File: config.mk
export PLATFORM = ihp-sg13g2
export DESIGN_NAME = fetch_queue
export DESIGN_NICKNAME = d
export VERILOG_FILES = /design/src/rtl/fetch_queue_pkg.sv /design/src/rtl/fetch_queue_mem.sv /design/src/rtl/fetch_queue.sv
export SDC_FILE = /design/constraint.sdc
export NUM_CORES = 1
export LEC_CHECK = 0
export BUFFER_PORTS_ARGS = -buffer_cell sg13g2_buf_2
export CAP_MARGIN = 20
export CELL_PAD_IN_SITES_DETAIL_PLACEMENT = 0
export CELL_PAD_IN_SITES_GLOBAL_PLACEMENT = 1
export CORE_MARGIN = 20
export CORE_UTILIZATION = 47
export CTS_BUF_LIST = sg13g2_buf_16
export DETAILED_ROUTE_END_ITERATION = 10
export GPL_TIMING_DRIVEN = 0
export PLACE_DENSITY = 0.88
export SLEW_MARGIN = 20
export SYNTH_ARGS = -nofsm -noshare
export SYNTH_HDL_FRONTEND = slang
export SYNTH_HIERARCHICAL = 1
export SYNTH_SLANG_ARGS = --single-unit
File: constraint.sdc
create_clock -name clk -period 1.85 [get_ports clk]
set_clock_uncertainty 0.15 [all_clocks]
set_input_delay 0.0925 -clock clk [delete_from_list [all_inputs] [get_ports clk]]
set_output_delay 0.0925 -clock clk [all_outputs]
set_load 0.02 [all_outputs]
File: src/rtl/fetch_queue_pkg.sv
// Shared definitions for the fetch queue: default depth, bundle layout and
// the PC-select encoding whose ALU value marks a taken redirect.
package fetch_queue_pkg;

  localparam int FQ_DEPTH = 2;

  // Bundle layout inside one storage word, low to high: halt, instr, pc4, pc.
  localparam int FQ_OFF_HALT  = 0;
  localparam int FQ_OFF_INSTR = 1;

  function automatic int fq_off_pc4(input int xlen);
    return FQ_OFF_INSTR + xlen;
  endfunction

  function automatic int fq_off_pc(input int xlen);
    return FQ_OFF_INSTR + 2 * xlen;
  endfunction

  function automatic int fq_width(input int xlen);
    return 3 * xlen + 1;
  endfunction

  // PCSel encoding; PCSel_ALU means the redirect path is taken (drives flush).
  typedef enum logic {
    PCSel_PC4 = 1'b0,
    PCSel_ALU = 1'b1
  } pcsel_e;

endpackage

File: src/rtl/fetch_queue_mem.sv
// Bundle storage: one synchronous write port, one combinational read port.
// The array is intentionally not reset; occupancy is tracked by the control.
module fetch_queue_mem #(
  parameter int DEPTH = 2,
  parameter int WIDTH = 97,
  parameter int AW    = (DEPTH > 1) ? $clog2(DEPTH) : 1
) (
  input  logic             clk,
  input  logic             we,
  input  logic [AW-1:0]    waddr,
  input  logic [WIDTH-1:0] wdata,
  input  logic [AW-1:0]    raddr,
  output logic [WIDTH-1:0] rdata
);

  logic [WIDTH-1:0] mem [DEPTH];

  // Write the incoming bundle into the tail slot.
  always_ff @(posedge clk) begin
    if (we) mem[waddr] <= wdata;
  end

  // Head slot is read out combinationally.
  always_comb begin
    rdata = mem[raddr];
  end

endmodule

File: src/rtl/fetch_queue.sv
// Fetch-to-decode decoupling queue: in-order FIFO of {pc, pc4, instr, halt}
// bundles with redirect flush and halt locking.
module fetch_queue
  import fetch_queue_pkg::*;
#(
  parameter int DEPTH = FQ_DEPTH,
  parameter int XLEN  = 32
) (
  input  logic                     clk,
  input  logic                     rst,
  input  logic                     enq_valid,
  output logic                     enq_ready,
  input  logic [XLEN-1:0]          enq_pc,
  input  logic [XLEN-1:0]          enq_pc4,
  input  logic [XLEN-1:0]          enq_instr,
  input  logic                     enq_halt,
  input  logic                     flush,
  output logic                     deq_valid,
  input  logic                     deq_ready,
  output logic [XLEN-1:0]          deq_pc,
  output logic [XLEN-1:0]          deq_pc4,
  output logic [XLEN-1:0]          deq_instr,
  output logic                     deq_halt,
  output logic [$clog2(DEPTH):0]   count,
  output logic                     halted
);

  localparam int PW      = $clog2(DEPTH);
  localparam int CW      = PW + 1;
  localparam int W       = fq_width(XLEN);
  localparam int OFF_PC4 = fq_off_pc4(XLEN);
  localparam int OFF_PC  = fq_off_pc(XLEN);

  logic [PW-1:0] head;
  logic [PW-1:0] tail;
  logic          halt_lock;
  logic          full;
  logic          enq_fire;
  logic          deq_fire;
  logic [W-1:0]  wdata;
  logic [W-1:0]  rdata;

  // Handshake qualifiers depend only on registered state.
  always_comb begin
    full      = (count == CW'(DEPTH));
    enq_ready = !full && !halt_lock && !halted;
    deq_valid = (count != '0);
    enq_fire  = enq_valid && enq_ready;
    deq_fire  = deq_valid && deq_ready;
  end

  // Pack the incoming bundle into a storage word.
  always_comb begin
    wdata                   = '0;
    wdata[FQ_OFF_HALT]      = enq_halt;
    wdata[FQ_OFF_INSTR +: XLEN] = enq_instr;
    wdata[OFF_PC4 +: XLEN]  = enq_pc4;
    wdata[OFF_PC +: XLEN]   = enq_pc;
  end

  // A flushed enqueue must not land in storage.
  fetch_queue_mem #(
    .DEPTH (DEPTH),
    .WIDTH (W),
    .AW    (PW)
  ) u_mem (
    .clk   (clk),
    .we    (enq_fire && !flush),
    .waddr (tail),
    .wdata (wdata),
    .raddr (head),
    .rdata (rdata)
  );

  // Present the head bundle; an empty queue shows zeros.
  always_comb begin
    deq_pc    = '0;
    deq_pc4   = '0;
    deq_instr = '0;
    deq_halt  = 1'b0;
    if (deq_valid) begin
      deq_pc    = rdata[OFF_PC +: XLEN];
      deq_pc4   = rdata[OFF_PC4 +: XLEN];
      deq_instr = rdata[FQ_OFF_INSTR +: XLEN];
      deq_halt  = rdata[FQ_OFF_HALT];
    end
  end

  // Pointer, occupancy and halt state; flush overrides any handshake.
  always_ff @(posedge clk or posedge rst) begin
    if (rst) begin
      head      <= '0;
      tail      <= '0;
      count     <= '0;
      halt_lock <= 1'b0;
      halted    <= 1'b0;
    end else if (flush) begin
      head      <= '0;
      tail      <= '0;
      count     <= '0;
      halt_lock <= 1'b0;
    end else begin
      if (enq_fire) tail <= tail + 1'b1;
      if (deq_fire) head <= head + 1'b1;
      if (enq_fire && !deq_fire) count <= count + 1'b1;
      else if (!enq_fire && deq_fire) count <= count - 1'b1;
      if (enq_fire && enq_halt) halt_lock <= 1'b1;
      if (deq_fire && deq_halt) halted <= 1'b1;
    end
  end

endmodule

==> results.py, run 1 <==
metrics = {
    "placed_design": {
        "dp_cells": 1101,
        "hpwlAfterDp_mm": 24.8,
        "port-buffer-count": 203,
        "gp_congestion": 0.568,
    },
    "route": {
        "wl_mm": 33.5,
        "wire_per_inst_um": 26.5,
        "drt_first_iter_violations": 155,
        "drt-vias-per-instance": 4.97,
        "postRouteAntennaNets": 0,
        "drc": 0,
        "vias": 6275,
        "wl_metal4_um": 136,
        "wl_metal2_mm": 18.3,
        "first_pass_iters": 4,
        "metal3_length_mm": 15.0,
    },
    "finish": {
        "multi_input_comb_area_mm2": 0.00646,
        "ff_latch_area_mm2": 0.00980,
        "stdcell_count": 1262,
        "drive_above_1_share_pct": 25.6,
        "area_growth_syn_to_layout_pct": 43.9,
        "n_fill_cell": 1530,
        "n_antenna_cell": 0,
        "nNetsFinal": 1358,
    },
    "setup_path": {
        "cp-startpoint": "count[0]",
        "cp_slowest_cell": "dfrbpq_2",
        "timing.reg2reg.worst_path_depth": 10,
        "cp_slowest_stage_delay_ns": 0.21,
        "end_kind": "flop",
        "cp_data_arrival_time_ns": 1.74,
        "crit_type": "reg -> reg",
        "cp_data_required_time_ns": 1.87,
        "reg2reg_slack_ns": 0.13,
        "critPathTopFamily": "buffers and inverters",
        "cp-start-kind": "flop",
        "crit_buf_inv": 5,
        "timing.rr.end": "u_mem/mem[0][80]",
        "cp_max_fo": 8,
        "crit_chain": "nand2b_1, nand3_1, nor2_2, nor2b_2, buf_8, buf_16, buf_4, buf_16, buf_2, mux2_1",
        "r2r_start": "count[0]",
        "critical_path.most_common_cell": "buf_16",
    },
    "timing": {
        "drv_fanout": 1,
        "rsz0062_at_grt": "false",
        "max_slew_margin_pct": 89.4,
        "fin_crit_ns": 1.72,
        "hold_slack_ns": 0.148,
        "finalCritPeriodShare_pct": 93.2,
        "setup_viol": 0,
        "hold_violations": 0,
        "fmax_mhz": 580,
        "maxSlewViolCount": 0,
        "tightest_slew_ns": 0.265,
    },
    "synthesis": {
        "synth_top_area_share_pct": 57.0,
        "ys_seq_elements": 200,
        "yosys.area.top_type": "dfrbpq_1",
        "syn_inst": 665,
        "ys_warn_count": 4,
        "avgSynthCellArea_um2": 25.9,
        "synthTopCellsByArea": "dfrbpq_1, mux2_1, and2_1",
        "synth_cell_type_count": 26,
        "syn_area_mm2": 0.0172,
        "ys_seq_area_share_pct": 57.0,
    },
    "clock_network": {
        "clock_latency_ns": 0.29,
        "cts_tree": "done",
        "ctsHtreeMaxLevel": 5,
        "numCtsBuffers": 49,
        "cts.sinks": 200,
        "root_buffer": "buf_16",
        "ctsLongestPathBuffers": 3,
        "clkTransAtPathRegs_ns": 0.02,
    },
    "min_path": {
        "hold_start": "halt_lock",
        "min_path_cells": 2,
        "hold_path_end": "halt_lock",
        "hp-class": "reg -> reg",
    },
    "job": {
        "cap_viol_max_count": 0,
    },
    "die": {
        "ios": 204,
        "initial_core_util_pct": 48.6,
        "die_w_um": 231,
        "die_y_um": 231,
        "std_cell_rows": 49,
        "die-area_mm2": 0.0535,
        "core-area_mm2": 0.0354,
        "n_tap_cell": 0,
    },
    "power_and_ir_drop": {
        "p_leak_nw": 904,
        "powerDensity_mw_per_mm2": 756,
        "vdd_ir_drop_max_mv": 7.90,
    },
    "global_routing": {
        "grt-ovfl-total": 0,
        "grt_pass1_vias": 7082,
        "track_usage_pct": 8.25,
        "grt_max_degree": 17,
        "antenna_found_initial": 0,
        "grt_pass1_wl_mm": 50.9,
    },
    "outcome": {
        "violations": "fanout limit",
        "status": "finished with violations",
    },
}
[flip-flops by register name, indices dropped and copies added, names as in the netlist]
name and count:
head 1, halted 1, u_mem/mem 194, halt_lock 1, tail 1, count 2
[cell families (layout without fill, tap and decap cells)]
kind of cell | Yosys count | in the layout | synth area share [%]
muxes | 291 | 291 | 30.8
AOI/OAI and AO/OA | 6 | 6 | 0.348
xor gates and xnor gates | 2 | 2 | 0.169
and+or+nand+nor | 118 | 118 | 6.23
other | 1 | 194 | 0.0422
buffers and inverters | 47 | 451 | 5.46
DFF | 200 | 200 | 57.0
[power by group]
part           switching [mW]  total, mW  internal, mW
Clock                    1.52       5.37          3.85
Sequential              0.668       9.38          8.71
Combinational            1.42       3.95          2.53
[area by class of cell]
type | instances | area share [%]
Inverter | 4 | 0.110
Multi-Input combinational cell | 417 | 26.1
Clock inverter | 8 | 0.176
Sequential cell | 200 | 39.6
Buffer | 43 | 3.72
Clock buffer | 49 | 8.98
Tie cell | 194 | 5.69
Timing Repair Buffer | 347 | 15.6
[per-layer routing]
layer	GRT usage [%]	part of all wire, %
Metal2	20.3	55
Metal3	13.5	45
Metal4	0	0.41
Metal5	0	0
[worst max path at each step]
stage                            end  slack (ns)  depth (start not counted)
detailed placement  u_mem/mem[0][71]       -0.34                         10
global placement    u_mem/mem[0][86]        0.36                          8
floorplan           u_mem/mem[0][62]        0.43                          8
global route             deq_pc4[23]       0.005                          8
CTS                        deq_pc[2]        0.01                          8
finish              u_mem/mem[0][80]        0.13                         10
[synth_stat cells]
cell      number
nor2b_1        3
nand2_2        1
buf_8         16
dfrbpq_1     200
inv_1          3
a21o_1         1
xnor2_1        1
and2_1        99
o21ai_1        1
nor2b_2        1
buf_16         7
mux2_2         7
a21oi_1        3
xor2_1         1
tiehi          1
buf_2         13
buf_4          7
nand3_1        2
mux2_1       284
nor2_1         6
nor2_2         2
nand2b_1       1
nor4_1         2
inv_2          1
a22oi_1        1
nand2_1        1
[cells in the final DEF, fill, tap and decap left out, drive strengths merged, types with 2 or more instances in the layout]
cell / instances
a21oi: 3
and2: 99
buf: 336
dfrbpq: 200
dlygate4sd3: 103
inv: 12
mux2: 291
nand2: 2
nand3: 2
nor2: 8
nor2b: 4
nor4: 2
tiehi: 194
[worst reg2reg max path, delay by kind of cell (launching register included)]
family        cells  stage delay (ns)
buf+inv           5             0.60
flops             1             0.21
mux               1             0.19
simple gates      4             0.45
[per-stage QoR]
| stage | instance area, um2 | setup TNS, ns | total power, mW | worst slack [ns] | util [%] |
|---|---|---|---|---|---|
| detailed placement | 20700 | -12.14 | 13.2 | -0.341 | 58.6 |
| floorplan | 18600 | 0 | 12.1 | 0.425 | - |
| CTS | 24700 | 0 | 18.8 | 0.0101 | 69.9 |
| global route | 24700 | 0 | 19.4 | 0.00461 | 69.9 |
| finish | 24700 | 0 | 18.7 | 0.126 | 69.9 |
| global placement | 20400 | 0 | 13.0 | 0.363 | 57.8 |
[what timing repair did]
action,in CTS,in global routing
gates resized for setup,17,4
hold buffers,103,0
hold endpoints to repair,204,0
setup buffers,0,1
setup endpoints to repair,98,79
pin swaps,0,1
Power figures use the tool's default switching activity.
==> inputs of run 2 (changes only) <==
--- a/config.mk
+++ b/config.mk
@@ -15,6 +15,7 @@
 export DETAILED_ROUTE_END_ITERATION = 10
 export GPL_TIMING_DRIVEN = 0
 export PLACE_DENSITY = 0.88
+export RECOVER_POWER = 100
 export SLEW_MARGIN = 20
 export SYNTH_ARGS = -nofsm -noshare
 export SYNTH_HDL_FRONTEND = slang
==> run 2 against run 1 <==
The run still ends with fanout limit unresolved. Non-clock buffer count is the same. First-iteration DRC count is 14% higher. Design area down 1.1%. Clock power about the same. Clock-buffer cell count is the same. Core utilization down 0.79 points. Critical endpoint is now deq_pc[2]. Combinational power shrank 3%. Final cell count unchanged. Maximum frequency grew 0.12%. Die area did not move. Sequential cell count unchanged.
==> results.py, run 2 (synthesis gave the netlist of run 1 again) <==
metrics = {
    "finish": {
        "n_antenna_cell": 0,
        "nNetsFinal": 1358,
        "max_flop_register": "u_mem/mem",
        "area_growth_syn_to_layout_pct": 42.2,
        "reg_top3": "u_mem/mem (194), count (2)",
        "stdcell_count": 1262,
        "n_fill_cell": 1581,
        "layout_common_cells": "mux2_1, dfrbpq_1, tiehi",
        "final_common_cell": "mux2_1",
        "largest_reg_flops": 194,
        "ff_latch_area_mm2": 0.00980,
        "drive_above_1_share_pct": 18.9,
        "multi_input_comb_area_mm2": 0.00645,
    },
    "placed_design": {
        "hpwlAfterDp_mm": 24.8,
        "dp_cells": 1101,
        "gp_congestion": 0.568,
        "port-buffer-count": 203,
    },
    "route": {
        "first_pass_iters": 4,
        "postRouteAntennaNets": 0,
        "vias": 6259,
        "metal3_length_mm": 15.0,
        "wl_metal2_mm": 18.3,
        "drc": 0,
        "wl_metal4_um": 111,
        "drt-vias-per-instance": 4.96,
        "wire_per_inst_um": 26.5,
        "drt_first_iter_violations": 176,
        "wl_mm": 33.4,
    },
    "outcome": {
        "status": "finished with violations",
        "violations": "fanout limit",
    },
    "global_routing": {
        "grt_pass1_vias": 7082,
        "antenna_found_initial": 0,
        "track_usage_pct": 8.25,
        "grt_max_degree": 17,
        "grt_pass1_wl_mm": 50.9,
        "grt-ovfl-total": 0,
    },
    "timing": {
        "hold_violations": 0,
        "rsz0062_at_grt": "false",
        "fin_crit_ns": 1.72,
        "finalCritPeriodShare_pct": 93.1,
        "setup_viol": 0,
        "tightest_slew_ns": 0.273,
        "setup_tns_ns": 0,
        "max_slew_margin_pct": 89.1,
        "drv_fanout": 1,
        "maxSlewViolCount": 0,
        "fmax_mhz": 581,
    },
    "power_and_ir_drop": {
        "powerDensity_mw_per_mm2": 760,
        "p_leak_nw": 906,
        "vdd_ir_drop_max_mv": 7.90,
    },
    "setup_path": {
        "crit_type": "reg -> out",
        "cp_slowest_cell": "dfrbpq_1",
        "cp_data_required_time_ns": 1.61,
        "cp_slowest_stage_delay_ns": 0.19,
        "cp-startpoint": "head",
        "critPathTopFamily": "buffers and inverters",
        "crit_chain": "buf_4, buf_8, buf_4, buf_8, buf_2, mux2_1, and2_1, buf_2",
        "cp_max_fo": 8,
        "r2r_start": "count[1]",
        "crit_buf_inv": 6,
        "cp-start-kind": "flop",
        "cp_data_arrival_time_ns": 1.48,
        "end_kind": "output pin",
    },
    "die": {
        "std_cell_rows": 49,
        "n_tap_cell": 0,
        "die_y_um": 231,
        "die_w_um": 231,
        "die-area_mm2": 0.0535,
        "core-area_mm2": 0.0354,
        "ios": 204,
        "initial_core_util_pct": 48.6,
    },
    "job": {
        "cap_viol_max_count": 0,
    },
    "min_path": {
        "hold_start": "halt_lock",
        "hp-class": "reg -> reg",
    },
    "clock_network": {
        "cts_tree": "done",
        "cts.sinks": 200,
        "clock_latency_ns": 0.29,
        "root_buffer": "buf_16",
        "clkTransAtPathRegs_ns": 0.02,
        "numCtsBuffers": 49,
        "ctsHtreeMaxLevel": 5,
        "ctsLongestPathBuffers": 3,
    },
}
[run 2: changes by cell type in the layout (fill, tap and decap cells not counted)]
cell / previous run / this run
nor2_1: 5 / 6
nor2_2: 3 / 2
buf_4: 11 / 4
nand2_2: 1 / 0
nand2_1: 1 / 2
buf_1: 27 / 109
buf_8: 16 / 10
buf_2: 226 / 157
[run 2: per-layer routing]
layer	part of all wire [%]	track usage (%)
Metal5	0	0
Metal4	0.33	0
Metal3	45	13.5
Metal2	55	20.3
[run 2: what timing repair did]
item / CTS / global route
pin swaps: 0 / 1
setup buffers: 0 / 1
resized for setup: 17 / 4
hold buffers: 103 / 0
setup endpoints to repair: 98 / 79
hold endpoints to repair: 204 / 0
[run 2: metrics by stage]
stage	setup WS, ns	power, mW	area [um2]	util [%]	hold WS [ns]
2_1_floorplan	0.425	12.1	18600	-	-0.00478
3_3_place_gp	0.363	13.0	20400	57.8	0.123
3_5_place_dp	-0.341	13.2	20700	58.6	0.117
4_1_cts	0.0101	18.8	24700	69.9	0.147
5_1_grt	0.00541	19.3	24500	69.1	0.160
6_report	0.128	18.6	24500	69.1	0.141
[run 2: path summary, 6_finish.rpt]
kind                               endpoint  slack, ns  depth (start not counted)
setup reg to reg           u_mem/mem[1][68]       0.15                         10
hold reg to reg                   halt_lock       0.14                          2
min in group asynchronous              tail       0.41                          3
setup / recovery                  deq_pc[2]       0.13                          8
max in group asynchronous            halted       1.12                          3
hold / removal                    halt_lock       0.14                          2
[run 2: power by group]
group          internal (mW)  switching (mW)  total [mW]
sequential              8.71           0.666        9.37
combinational           2.43            1.41        3.84
clock                   3.85            1.52        5.37
[run 2: tightest hold or removal path: cells and delay by family, from the launching register on]
family	cells	cell delay, ns
buf+inv	1	0.03
compound gates	1	0.05
flops	1	0.17
[run 2: cell type report]
type,instances,share of cell area [%]
plain buffers,43,3.10
clock buffers,49,9.09
clock inverters,8,0.178
inverters,4,0.111
multi-input cells,417,26.4
flip-flops and latches,200,40.1
tie cells,194,5.76
repair buffers,347,15.3
==> inputs of run 3 (changes only) <==
--- a/config.mk
+++ b/config.mk
@@ -10,11 +10,11 @@
 export CELL_PAD_IN_SITES_DETAIL_PLACEMENT = 0
 export CELL_PAD_IN_SITES_GLOBAL_PLACEMENT = 1
 export CORE_MARGIN = 20
-export CORE_UTILIZATION = 47
+export CORE_UTILIZATION = 50
 export CTS_BUF_LIST = sg13g2_buf_16
 export DETAILED_ROUTE_END_ITERATION = 10
 export GPL_TIMING_DRIVEN = 0
-export PLACE_DENSITY = 0.88
+export PLACE_DENSITY = 0.93
 export RECOVER_POWER = 100
 export SLEW_MARGIN = 20
 export SYNTH_ARGS = -nofsm -noshare
==> constraint.sdc (replaced) <==
create_clock -name clk -period 2.1 [get_ports clk]
set_clock_uncertainty 0.15 [all_clocks]
set_input_delay 0.105 -clock clk [delete_from_list [all_inputs] [get_ports clk]]
set_output_delay 0.105 -clock clk [all_outputs]
set_load 0.02 [all_outputs]
==> run 3 against run 2 <==
The run still ends with fanout limit unresolved. Non-clock buffer count is 3 lower. Via count is 0.91% higher. Die area is 5.0% lower. Wire length is 1.7% higher. Sequential share of layout area is 0.65 points higher. Register-to-register slack better by 0.03 ns. Clock-buffer cell count stayed put. Core utilization is 2.5 points higher. Worst hold slack worse by 0.091 ns. Largest power group unchanged. Highest routed layer unchanged.
==> results.py, run 3 (synthesis gave the netlist of run 1 again) <==
metrics = {
    "placed_design": {
        "gp_congestion": 0.560,
        "dpl_worst_slack_ns": -0.108,
        "port-buffer-count": 203,
        "placed_area_mm2": 0.0207,
        "hpwlAfterDp_mm": 24.9,
    },
    "setup_path": {
        "r2r_start": "count[0]",
        "critical_path.most_common_cell": "buf_2",
        "cp-start-kind": "flop",
        "cp_data_arrival_time_ns": 1.71,
        "cp_slowest_cell": "buf_1",
        "cp-startpoint": "head",
        "crit_chain": "buf_2, buf_8, buf_2, buf_2, buf_1, mux2_1, and2_1, buf_2",
        "reg2reg_slack_ns": 0.18,
        "cp_max_fo": 8,
        "cp_slowest_stage_delay_ns": 0.25,
        "cp_data_required_time_ns": 1.85,
        "crit_type": "reg -> out",
        "end_kind": "output pin",
    },
    "outcome": {
        "status": "finished with violations",
        "violations": "fanout limit",
    },
    "finish": {
        "nNetsFinal": 1355,
        "n_fill_cell": 1406,
        "stdcell_area_mm2": 0.0241,
        "drive_above_1_share_pct": 16.4,
        "area_growth_syn_to_layout_pct": 39.9,
        "final_common_cell": "mux2_1",
        "layout_common_cells": "mux2_1, dfrbpq_1, tiehi",
        "largest_reg_flops": 194,
        "reg_top3": "u_mem/mem (194), count (2)",
        "multi_input_comb_area_mm2": 0.00644,
        "n_antenna_cell": 0,
        "max_flop_register": "u_mem/mem",
        "ff_latch_area_mm2": 0.00980,
    },
    "job": {
        "cap_viol_max_count": 0,
    },
    "route": {
        "drc": 0,
        "wire_per_inst_um": 27.0,
        "wl_mm": 34.0,
        "wl_metal4_um": 127,
        "first_pass_iters": 4,
        "vias": 6316,
        "drt-vias-per-instance": 5.02,
        "wl_metal2_mm": 18.8,
        "postRouteAntennaNets": 0,
        "metal3_length_mm": 15.0,
        "drt_first_iter_violations": 208,
    },
    "timing": {
        "rsz0062_at_grt": "false",
        "setup_tns_ns": 0,
        "max_slew_margin_pct": 89.3,
        "fmax_mhz": 508,
        "drv_fanout": 1,
        "fin_ws_ns": 0.132,
        "finalCritPeriodShare_pct": 93.7,
        "fin_crit_ns": 1.97,
        "hold_violations": 0,
        "maxSlewViolCount": 0,
        "tightest_slew_ns": 0.269,
        "hold_slack_ns": 0.0499,
        "setup_viol": 0,
    },
    "global_routing": {
        "grt_max_degree": 17,
        "grt_pass1_vias": 7149,
        "grt_pass1_wl_mm": 51.8,
        "grt-ovfl-total": 0,
        "track_usage_pct": 8.88,
        "antenna_found_initial": 0,
    },
    "clock_network": {
        "cts_tree": "done",
        "numCtsBuffers": 49,
        "root_buffer": "buf_16",
        "ctsHtreeMaxLevel": 5,
        "clock_latency_ns": 0.29,
        "cts.sinks": 200,
        "ctsLongestPathBuffers": 3,
        "clkTransAtPathRegs_ns": 0.02,
    },
    "power_and_ir_drop": {
        "powerDensity_mw_per_mm2": 677,
        "vdd_ir_drop_max_mv": 9.55,
        "p_leak_nw": 822,
    },
    "die": {
        "die_y_um": 225,
        "n_tap_cell": 0,
        "die_w_um": 225,
        "die-area_mm2": 0.0508,
        "core-area_mm2": 0.0336,
        "initial_core_util_pct": 51.1,
        "ios": 204,
        "std_cell_rows": 48,
    },
    "min_path": {
        "hp-class": "in -> async",
    },
}
run 3: where the power goes:
group,internal [mW],switching (mW),total [mW]
logic,2.06,1.24,3.30
registers,7.67,0.594,8.26
clock network,3.39,1.34,4.73
total,13.1,3.18,16.3
run 3: final cells by class:
cell class	count	area share, %
flip-flops and latches	200	40.7
multi-input cells	417	26.8
repair buffers	344	15.2
clock buffers	49	9.24
tie cells	194	5.85
plain buffers	43	1.92
clock inverters	8	0.181
inverters	4	0.0980
run 3: critical path, delay by kind of cell (launching register included):
family,cells,cell delay [ns]
buf+inv,6,0.93
flops,1,0.19
simple gates,1,0.09
mux,1,0.23
run 3: metrics by stage:
step	instances	util (%)	total power, mW
after floorplan	858	-	10.6
after global placement	1061	60.8	11.5
after detailed placement	1101	61.7	11.6
after CTS	1259	73.3	16.6
after global routing	1259	71.6	17.0
final	1259	71.6	16.3
run 3: per-layer routing:
| metal | part of all wire, % | GRT usage, % |
|---|---|---|
| Metal5 | 0 | 0 |
| Metal4 | 0.37 | 0 |
| Metal3 | 44 | 14.2 |
| Metal2 | 55 | 22.2 |
run 3: repair_timing:
action | CTS | global route
pin swaps | 0 | 0
hold endpoints to repair | 200 | 0
setup buffers | 0 | 0
gates resized for setup | 2 | 5
hold buffers | 101 | 0
endpoints found under the setup margin | 48 | 56
run 3: path summary, 6_finish.rpt:
kind,end,cells past startpoint
max in group asynchronous,halted,2
min in group clk,halt_lock,2
min reg2reg,halt_lock,2
max,deq_pc[4],8
max reg2reg,u_mem/mem[0][79],10
min,tail,2
